<file path="src/rtl/timer_pkg.sv">
// Shared definitions for the 8-bit timer/counter: register map, CTRL/STATUS
// bit positions, reset constants and the prescaler terminal-count helper.
package timer_pkg;

    // Register offsets inside the 4-byte window (address bits [1:0]).
    typedef enum logic [1:0] {
        REG_CTRL   = 2'd0,
        REG_COUNT  = 2'd1,
        REG_CMP    = 2'd2,
        REG_STATUS = 2'd3
    } reg_off_e;

    // CTRL bit positions; bit 7 is unimplemented and always reads 0.
    localparam int CTRL_EN     = 0;
    localparam int CTRL_PS_LSB = 1;
    localparam int CTRL_PS_MSB = 3;
    localparam int CTRL_CTC    = 4;
    localparam int CTRL_OVIE   = 5;
    localparam int CTRL_CMIE   = 6;

    // STATUS bit positions; bits [7:2] always read 0.
    localparam int STAT_OVF = 0;
    localparam int STAT_CMF = 1;

    // Reset value of the compare register.
    localparam logic [7:0] CMP_RST = 8'hFF;

    // Width of the prescaler counter: PS=7 needs a 128-cycle period.
    localparam int PRESC_W = 7;

    // Stored CTRL bits, laid out so that the packed value equals CTRL[6:0].
    typedef struct packed {
        logic       cmie;
        logic       ovie;
        logic       ctc;
        logic [2:0] ps;
        logic       en;
    } ctrl_t;

    // Terminal count of the prescaler for a prescale select: (2^ps)-1.
    function automatic logic [PRESC_W-1:0] ps_limit(input logic [2:0] ps);
        logic [PRESC_W:0] full;
        full = (8'd1 << ps) - 8'd1;
        return full[PRESC_W-1:0];
    endfunction

    // Assemble the CTRL read value from the stored fields.
    function automatic logic [7:0] ctrl_rd(input ctrl_t c);
        logic [7:0] v;
        v                          = 8'h00;
        v[CTRL_EN]                 = c.en;
        v[CTRL_PS_MSB:CTRL_PS_LSB] = c.ps;
        v[CTRL_CTC]                = c.ctc;
        v[CTRL_OVIE]               = c.ovie;
        v[CTRL_CMIE]               = c.cmie;
        return v;
    endfunction

    // Assemble the STATUS read value from the two flags.
    function automatic logic [7:0] status_rd(input logic ovf, input logic cmf);
        logic [7:0] v;
        v           = 8'h00;
        v[STAT_OVF] = ovf;
        v[STAT_CMF] = cmf;
        return v;
    endfunction

endpackage

</file>
<file path="src/rtl/timer_prescaler.sv">
// Prescaler for the timer: a 7-bit counter that runs while enabled and emits
// a one-cycle tick when it reaches (2^ps)-1, reloading to zero afterwards.
module timer_prescaler
    import timer_pkg::*;
(
    input  logic       clk,
    input  logic       rst_n,
    input  logic       en,
    input  logic [2:0] ps,
    input  logic       clr,
    output logic       tick
);

    logic [PRESC_W-1:0] cnt_q;
    logic [PRESC_W-1:0] cnt_d;

    // The tick is decoded from the current count so it lines up with the
    // cycle in which the count sits at its terminal value.
    assign tick = en && (cnt_q == ps_limit(ps));

    // Next count: explicit clear has priority, then reload on tick, then
    // advance only while enabled (a disabled prescaler holds its value).
    always_comb begin
        cnt_d = cnt_q;
        if (clr) begin
            cnt_d = '0;
        end else if (tick) begin
            cnt_d = '0;
        end else if (en) begin
            cnt_d = cnt_q + {{(PRESC_W-1){1'b0}}, 1'b1};
        end
    end

    // Prescaler count register with asynchronous reset.
    always_ff @(posedge clk or negedge rst_n) begin
        if (!rst_n) begin
            cnt_q <= '0;
        end else begin
            cnt_q <= cnt_d;
        end
    end

endmodule

</file>
<file path="src/rtl/timer_counter.sv">
// Memory-mapped 8-bit timer/counter with prescaler, compare match,
// clear-on-compare, overflow/compare flags and a level interrupt request.
module timer_counter
    import timer_pkg::*;
#(
    // Byte address of register 0; must be 4-byte aligned inside 0x1000-0x10FF.
    parameter logic [15:0] BASE_ADDR = 16'h1040
) (
    input  logic        clk,
    input  logic        rst_n,
    input  logic [15:0] dMemIOAddress,
    input  logic [7:0]  dMemIOIn,
    input  logic        dMemIOWriteEn,
    input  logic        dMemIOReadEn,
    output logic [7:0]  rdata,
    output logic        interrupt,
    input  logic        interrupt_clr
);

    // Architectural state.
    ctrl_t      ctrl_q,  ctrl_d;
    logic [7:0] count_q, count_d;
    logic [7:0] cmp_q,   cmp_d;
    logic       ovf_q,   ovf_d;
    logic       cmf_q,   cmf_d;
    logic [7:0] rdata_q, rdata_d;

    // Bus decode.
    logic       sel;
    reg_off_e   offset;
    logic       wr_ctrl, wr_count, wr_cmp, wr_status;
    logic       rd_en;
    ctrl_t      ctrl_wdata;

    // Counter events.
    logic       tick;
    logic       presc_clr;
    logic       match;
    logic       ovf_set, cmf_set;
    logic [7:0] count_inc;

    // Address window and per-register write strobes.
    always_comb begin
        sel       = (dMemIOAddress[15:2] == BASE_ADDR[15:2]);
        offset    = reg_off_e'(dMemIOAddress[1:0]);
        rd_en     = sel && dMemIOReadEn;
        wr_ctrl   = sel && dMemIOWriteEn && (offset == REG_CTRL);
        wr_count  = sel && dMemIOWriteEn && (offset == REG_COUNT);
        wr_cmp    = sel && dMemIOWriteEn && (offset == REG_CMP);
        wr_status = sel && dMemIOWriteEn && (offset == REG_STATUS);

        // CTRL[7] has no storage, so it simply never reaches the register.
        ctrl_wdata.en   = dMemIOIn[CTRL_EN];
        ctrl_wdata.ps   = dMemIOIn[CTRL_PS_MSB:CTRL_PS_LSB];
        ctrl_wdata.ctc  = dMemIOIn[CTRL_CTC];
        ctrl_wdata.ovie = dMemIOIn[CTRL_OVIE];
        ctrl_wdata.cmie = dMemIOIn[CTRL_CMIE];
    end

    // Restart the prescaler when COUNT is reloaded, when PS changes, or when
    // the timer is being disabled, so the next interval is always a full one.
    always_comb begin
        presc_clr = wr_count
                 || (wr_ctrl && ((ctrl_wdata.ps != ctrl_q.ps) || !ctrl_wdata.en));
    end

    timer_prescaler u_prescaler (
        .clk   (clk),
        .rst_n (rst_n),
        .en    (ctrl_q.en),
        .ps    (ctrl_q.ps),
        .clr   (presc_clr),
        .tick  (tick)
    );

    // Count update on a tick: a compare match with CTC reloads to zero and
    // cannot overflow; otherwise the count increments and the 0xFF->0x00
    // wrap raises OVF. A bus write to COUNT replaces the count update but the
    // flag events of that tick still stand.
    always_comb begin
        match     = (count_q == cmp_q);
        count_inc = count_q + 8'd1;
        count_d   = count_q;
        ovf_set   = 1'b0;
        cmf_set   = 1'b0;
        if (tick) begin
            cmf_set = match;
            if (match && ctrl_q.ctc) begin
                count_d = 8'h00;
            end else begin
                count_d = count_inc;
                ovf_set = (count_q == 8'hFF);
            end
        end
        if (wr_count) begin
            count_d = dMemIOIn;
        end
    end

    // Register writes for CTRL and CMP.
    always_comb begin
        ctrl_d = ctrl_q;
        cmp_d  = cmp_q;
        if (wr_ctrl) begin
            ctrl_d = ctrl_wdata;
        end
        if (wr_cmp) begin
            cmp_d = dMemIOIn;
        end
    end

    // Flag update: clears from a STATUS write-1 or an interrupt acknowledge
    // (only for flags whose interrupt is enabled), then a same-cycle set wins.
    always_comb begin
        ovf_d = ovf_q;
        cmf_d = cmf_q;
        if (wr_status && dMemIOIn[STAT_OVF]) begin
            ovf_d = 1'b0;
        end
        if (wr_status && dMemIOIn[STAT_CMF]) begin
            cmf_d = 1'b0;
        end
        if (interrupt_clr && ctrl_q.ovie) begin
            ovf_d = 1'b0;
        end
        if (interrupt_clr && ctrl_q.cmie) begin
            cmf_d = 1'b0;
        end
        if (ovf_set) begin
            ovf_d = 1'b1;
        end
        if (cmf_set) begin
            cmf_d = 1'b1;
        end
    end

    // Read data mux built from current register values, so a read coinciding
    // with a write returns the pre-write contents; idle cycles return zero
    // so the output can be ORed onto a shared bus.
    always_comb begin
        rdata_d = 8'h00;
        if (rd_en) begin
            unique case (offset)
                REG_CTRL:   rdata_d = ctrl_rd(ctrl_q);
                REG_COUNT:  rdata_d = count_q;
                REG_CMP:    rdata_d = cmp_q;
                REG_STATUS: rdata_d = status_rd(ovf_q, cmf_q);
            endcase
        end
    end

    // All state registers, asynchronously reset to their documented values.
    always_ff @(posedge clk or negedge rst_n) begin
        if (!rst_n) begin
            ctrl_q  <= '0;
            count_q <= 8'h00;
            cmp_q   <= CMP_RST;
            ovf_q   <= 1'b0;
            cmf_q   <= 1'b0;
            rdata_q <= 8'h00;
        end else begin
            ctrl_q  <= ctrl_d;
            count_q <= count_d;
            cmp_q   <= cmp_d;
            ovf_q   <= ovf_d;
            cmf_q   <= cmf_d;
            rdata_q <= rdata_d;
        end
    end

    assign rdata     = rdata_q;
    assign interrupt = (ovf_q && ctrl_q.ovie) || (cmf_q && ctrl_q.cmie);

endmodule
</file>
<file path="config.mk">
export PLATFORM = ihp-sg13g2
export DESIGN_NAME = timer_counter
export DESIGN_NICKNAME = d
export VERILOG_FILES = /design/src/rtl/timer_pkg.sv /design/src/rtl/timer_prescaler.sv /design/src/rtl/timer_counter.sv
export SDC_FILE = /design/constraint.sdc
export NUM_CORES = 1
export LEC_CHECK = 0
export BUFFER_PORTS_ARGS = -buffer_cell sg13g2_buf_2
export CORE_UTILIZATION = 30
export DETAILED_ROUTE_END_ITERATION = 8
export HOLD_SLACK_MARGIN = 0.08
export PLACE_DENSITY_LB_ADDON = 0.15
export SYNTH_ARGS = -nofsm -noshare
export SYNTH_HDL_FRONTEND = slang
export SYNTH_SLANG_ARGS = --single-unit
</file>
<file path="constraint.sdc">
create_clock -name clk -period 2.1 [get_ports clk]
set_input_delay 0.63 -clock clk [delete_from_list [all_inputs] [get_ports clk]]
set_output_delay 0.63 -clock clk [all_outputs]
set_load 0.01 [all_outputs]
</file>
[Word level (Yosys, flattened, before mapping)]
Index checks and enable logic that the tools add are counted.
Operators by class
  shift operators: 1
  reduce and logical (&&, ||, !) cells: 24
  equality and inequality tests: 8
  mux-type cells: 17
  add/subtract/negate cells: 3
Operators with widths (number)
  $mux W8: 4
  $pmux W8 S4: 1
  $mux W7: 3
  $logic_and A1 B1 Y1: 15
  $eq A14 B11 Y1 const B: 1
  $mux W1: 9
  $reduce_bool A3 Y1: 3
  $add A8 B1 Y8 const B: 1
  $eq A8 B8 Y1: 1
  $eq A8 B8 Y1 const B: 1
  $add A7 B1 Y7 const B: 1
  $eq A7 B7 Y1: 1
  $shl A1 B3 Y7 const A: 1
  $sub A7 B1 Y7 const B: 1
  $eq A2 B2 Y1 const B: 2
  $logic_or A1 B1 Y1: 3
  $ne A3 B3 Y1: 1
  $eq A2 B1 Y1 const B: 1
  $logic_not A2 Y1: 1
  $reduce_bool A2 Y1: 1
  $logic_not A1 Y1: 1
Word-level totals
  input port bits: 29
  register bits after elaboration: 40
  word-level logic and storage cells: 64
  output and inout port bits: 9

[Depth between registers and ports, before layout]
  depth after elaboration: 7
  gate-level depth with buffers: 8
  mapped depth without buffers: 6

[Cells and area by module]
Synthesis repeated with hierarchy kept, for this count alone.
Unflattened totals
  cells, all modules: 258
  area total of the unflattened synthesis: 4314.6 um^2
By module, submodules not included
  timer_counter: times used 1, area each 3382.0 um^2, cells each 190
  timer_prescaler: times used 1, area each 932.6 um^2, cells each 68

[Least setup slack after synthesis]
No wires, ideal clock.
  path type: input to register
  start point: input port dMemIOAddress[9]
  end point: register cmp_q[0]
  setup time: 0.126 ns
  data arrival time: 1.501 ns
  path slack: 0.473 ns
  cell stages on the path: 7
  cells stage by stage: nor4_2 > and4_2 > and4_2 > nand3b_1 > buf_4 > buf_16 > o21ai_1
On the way
  longest elaborated chain between the ends: 3
Ends and longest elaborated chain
  start: declaration: RTL line timer_counter.sv:11  | input logic [15:0] dMemIOAddress,
  $eq A14 B11 Y1: RTL line timer_counter.sv:44  | sel = (dMemIOAddress[15:2] == BASE_ADDR[15:2]);
  $logic_and A1 B1 Y1 (2 in a row): RTL line timer_counter.sv:49  | wr_cmp = sel && dMemIOWriteEn && (offset == REG_CMP);
  end signal: assignment: RTL line timer_counter.sv:164  | cmp_q <= cmp_d;
  end: declaration: RTL line timer_counter.sv:23  | logic [7:0] cmp_q, cmp_d;
Every way passes these cells.
A chain may end at the register's enable or synchronous reset.

[Worst setup path after layout]
  start point: input port dMemIOAddress[9]
  end point: register ctrl_q[3] (netlist name)
On the way
  longest elaborated chain between the ends: 3
Ends and longest elaborated chain
  $eq A14 B11 Y1: RTL line timer_counter.sv:44
  $logic_and A1 B1 Y1 (2 in a row): RTL line timer_counter.sv:47  | wr_ctrl = sel && dMemIOWriteEn && (offset == REG_CTRL);
  end signal: assignment: RTL line timer_counter.sv:162  | ctrl_q <= ctrl_d;
  end: declaration: RTL line timer_counter.sv:21  | ctrl_t ctrl_q, ctrl_d;
Every way passes these cells.

==> results.sh <==
export IMPL_outcome="finished clean"
export IMPL_hpwlAfterDp_um=7129
export IMPL_max_slew_worst_pin_slew_ps=238.9
export IMPL_reg2reg_slack_ps=610
export IMPL_mappedNetlistArea_um2=4266
export IMPL_dr_pass1_iters=4
export IMPL_ys_warnings_count=1
export IMPL_die_boundary_width_um=154.2
export IMPL_finalHoldViolCount=0
export IMPL_top_layer="Metal4"
export IMPL_synthDistinctLibCells=34
export IMPL_worst_clock_skew_ps=3.470
export IMPL_dpl_cell_count=313
export IMPL_critPathLaunchType="primary input"
export IMPL_worst_endpoint_required_ps=2200
export IMPL_cts_root_to_sink_buffers=2
export IMPL_antenna_left=0
export IMPL_netlist_top_cells_area="dfrbpq_1, nand4_1, nand2_1"
export IMPL_area_overhead_vs_synth_pct=10.89
export IMPL_grt_max_degree=9
export IMPL_final_setup_fails=0
export IMPL_peakVddDrop_mv=2.827
export IMPL_layout_drive_gt1_share_pct=16.46
export IMPL_layout_commonest_cell="dfrbpq_1"
export IMPL_final_period_utilization_pct=77.88
export IMPL_cts_repair_resize_count=0
export IMPL_cts_clk_slew_worst_paths_ps=40
export IMPL_syn_avg_cell_area_um2=16.16
export IMPL_hold_class="register to register"
export IMPL_average_wire_length_per_cell_after_detail_routing_um=27.92
export IMPL_drv_fanout=0
export IMPL_rsz0062_at_grt="no"
export IMPL_grt_resource_usage_total_pct=5.468
export IMPL_fin_hold_ws_ps=314.1
export IMPL_layout_nets=353
export IMPL_first_global_vias=2202
export IMPL_share_of_yosys_cell_area_claimed_by_the_top_area_cell_type_pct=45.94
export IMPL_synth_nets=293
export IMPL_dr_total_vias=2074
export IMPL_hold_buf_cts=0
export IMPL_row_count=31
export IMPL_chipHeight_um=154.2
export IMPL_fin_crit_ps=1636
export IMPL_syn_instance_count=264
export IMPL_drt_iter0_drc=121
export IMPL_max_slew_margin_pct=90.47
export IMPL_grt_antenna_before_repair=0
export IMPL_critPathArrivalTime_ps=1730
export IMPL_floorplan_tapcells=0
export IMPL_grt_pass1_wl_um=14540
export IMPL_gp_congestion=0.4525
export IMPL_worst_setup_path_end_kind="register"
export IMPL_detail_route_vias_per_cell=6.441
export IMPL_remaining_drcs=0
export IMPL_cts_htree_levels=3
export IMPL_worst_r2r_cell_count=9
export IMPL_synth_ff_type="dfrbpq_1"
export IMPL_cap_viol_max_count=0
export IMPL_timing_setup_tns_ps=0
export IMPL_design_power_total_mw=1.569
export IMPL_critical_path_class="primary input to register"
export IMPL_clock_tree_from_tritoncts="built"
export IMPL_clk_root_buffer_cell="buf_4"
export IMPL_hold_path_depth=2
export IMPL_timing_max_transition_violations_final=0
export IMPL_antenna_cells_inserted=0
export IMPL_layout_common_cells="dfrbpq_1, buf_2, nand4_1"
export IMPL_hold_start="cmp_q[3]"
export IMPL_cp_startpoint="dMemIOAddress[9]"
export IMPL_max_clock_freq_ghz=0.6114
export IMPL_routed_wl_metal3_um=4137
export IMPL_power_static_leakage_nw=587.2
export IMPL_die_area_um2=23790
export IMPL_number_of_i_o_pins=38
export IMPL_synth_seq_cells=40
export IMPL_portBuffers=37
export IMPL_wl_metal2_um=4671
export IMPL_initial_utilization_pct=30.70
export IMPL_synth_largest_area_cell="dfrbpq_1"
export IMPL_clock_latency_of_the_later_clocked_register_in_the_worst_skew_pair_ps=220
export IMPL_non_filler_cells_final=322
export IMPL_total_congestion_overflow=0
export IMPL_worst_r2r_startpoint="u_prescaler.cnt_q[0]"
export IMPL_critical_path_max_fanout=8
export IMPL_pwr_density_cell_nw_per_um2=331.7
export IMPL_cts_made_buffers=9
export IMPL_cts_setup_buffers=0
export IMPL_core_um2=13890
export IMPL_n_fill_cell=928
export IMPL_synth_yosys_seq_area_share_pct=45.94
export IMPL_metal4WireLength_um=181
export IMPL_clock_sinks=40
export IMPL_wirelength_um=8991
## per-layer routing
metal	global-route usage, %	up-vias
Metal1	-	1086
Metal5	0	-
Metal3	8.818	28
Metal2	13.49	960
Metal4	0.1155	0
## synth_stat cells, types with 4 or more instances
cell	n
mux2_1	6
nand4_1	31
nand2_1	29
buf_1	4
a21oi_1	16
dfrbpq_1	40
inv_1	12
xnor2_1	10
nand2b_1	6
xor2_1	5
nand3_1	17
buf_2	7
nor2_1	25
o21ai_1	19
## worst paths after layout
check,to
setup / recovery,ctrl_q[3]
hold / removal,cmp_q[3]
setup reg to reg,count_q[5]
hold reg to reg,cmp_q[3]
max in group asynchronous,rdata[7]
min in group asynchronous,count_q[3]
## where the power goes
| part | internal, mW | switching (mW) | total, mW |
|---|---|---|---|
| registers | 1.07 | 0.0461 | 1.11 |
| clock network | 0.157 | 0.163 | 0.321 |
| logic | 0.0667 | 0.0689 | 0.136 |
## sequential cells by signal (all words and copies together) (netlist names)
signal	count
count_q	8
ovf_q	1
cmf_q	1
rdata	8
ctrl_q	7
cmp_q	8
u_prescaler.cnt_q	7
## per-stage QoR
stage | setup slack [ps] | instance area (um^2) | utilization, %
global placement | 262.9 | 4600 | 33.11
detailed placement | 235.4 | 4600 | 33.11
global route | 400.9 | 4730 | 34.05
CTS | 477.0 | 4730 | 34.05
floorplan | 473.1 | 4266 | -
finish | 464.5 | 4730 | 34.05
## critical path: stages
cell and delay (ps):
buf_2 60, nor4_2 130, and4_2 220, nand3_1 130
nor3_2 230, buf_1 210, nand2_1 80, o21ai_1 40
## layout make-up
type                       instances  area [um^2]  share of cell area (%)
multi-input combinational        196         2036                   43.04
sequential                        40         1960                   41.43
timing repair buffer              65        538.9                   11.39
clock buffer                       9        130.6                   2.762
inverter                          12        65.32                   1.381
## logic make-up (layout without fill, tap and decap cells)
kind of cell              count (synthesis)  after routing  synth area share, %
DFF                                      40             40                45.94
muxes                                     8              8                4.339
xor gates and xnor gates                 15             15                5.104
and+or+nand+nor                         134            134                29.65
AOI/OAI and AO/OA                        39             39                8.634
buffers and inverters                    28             86                6.338
Power figures use the tool's default switching activity.
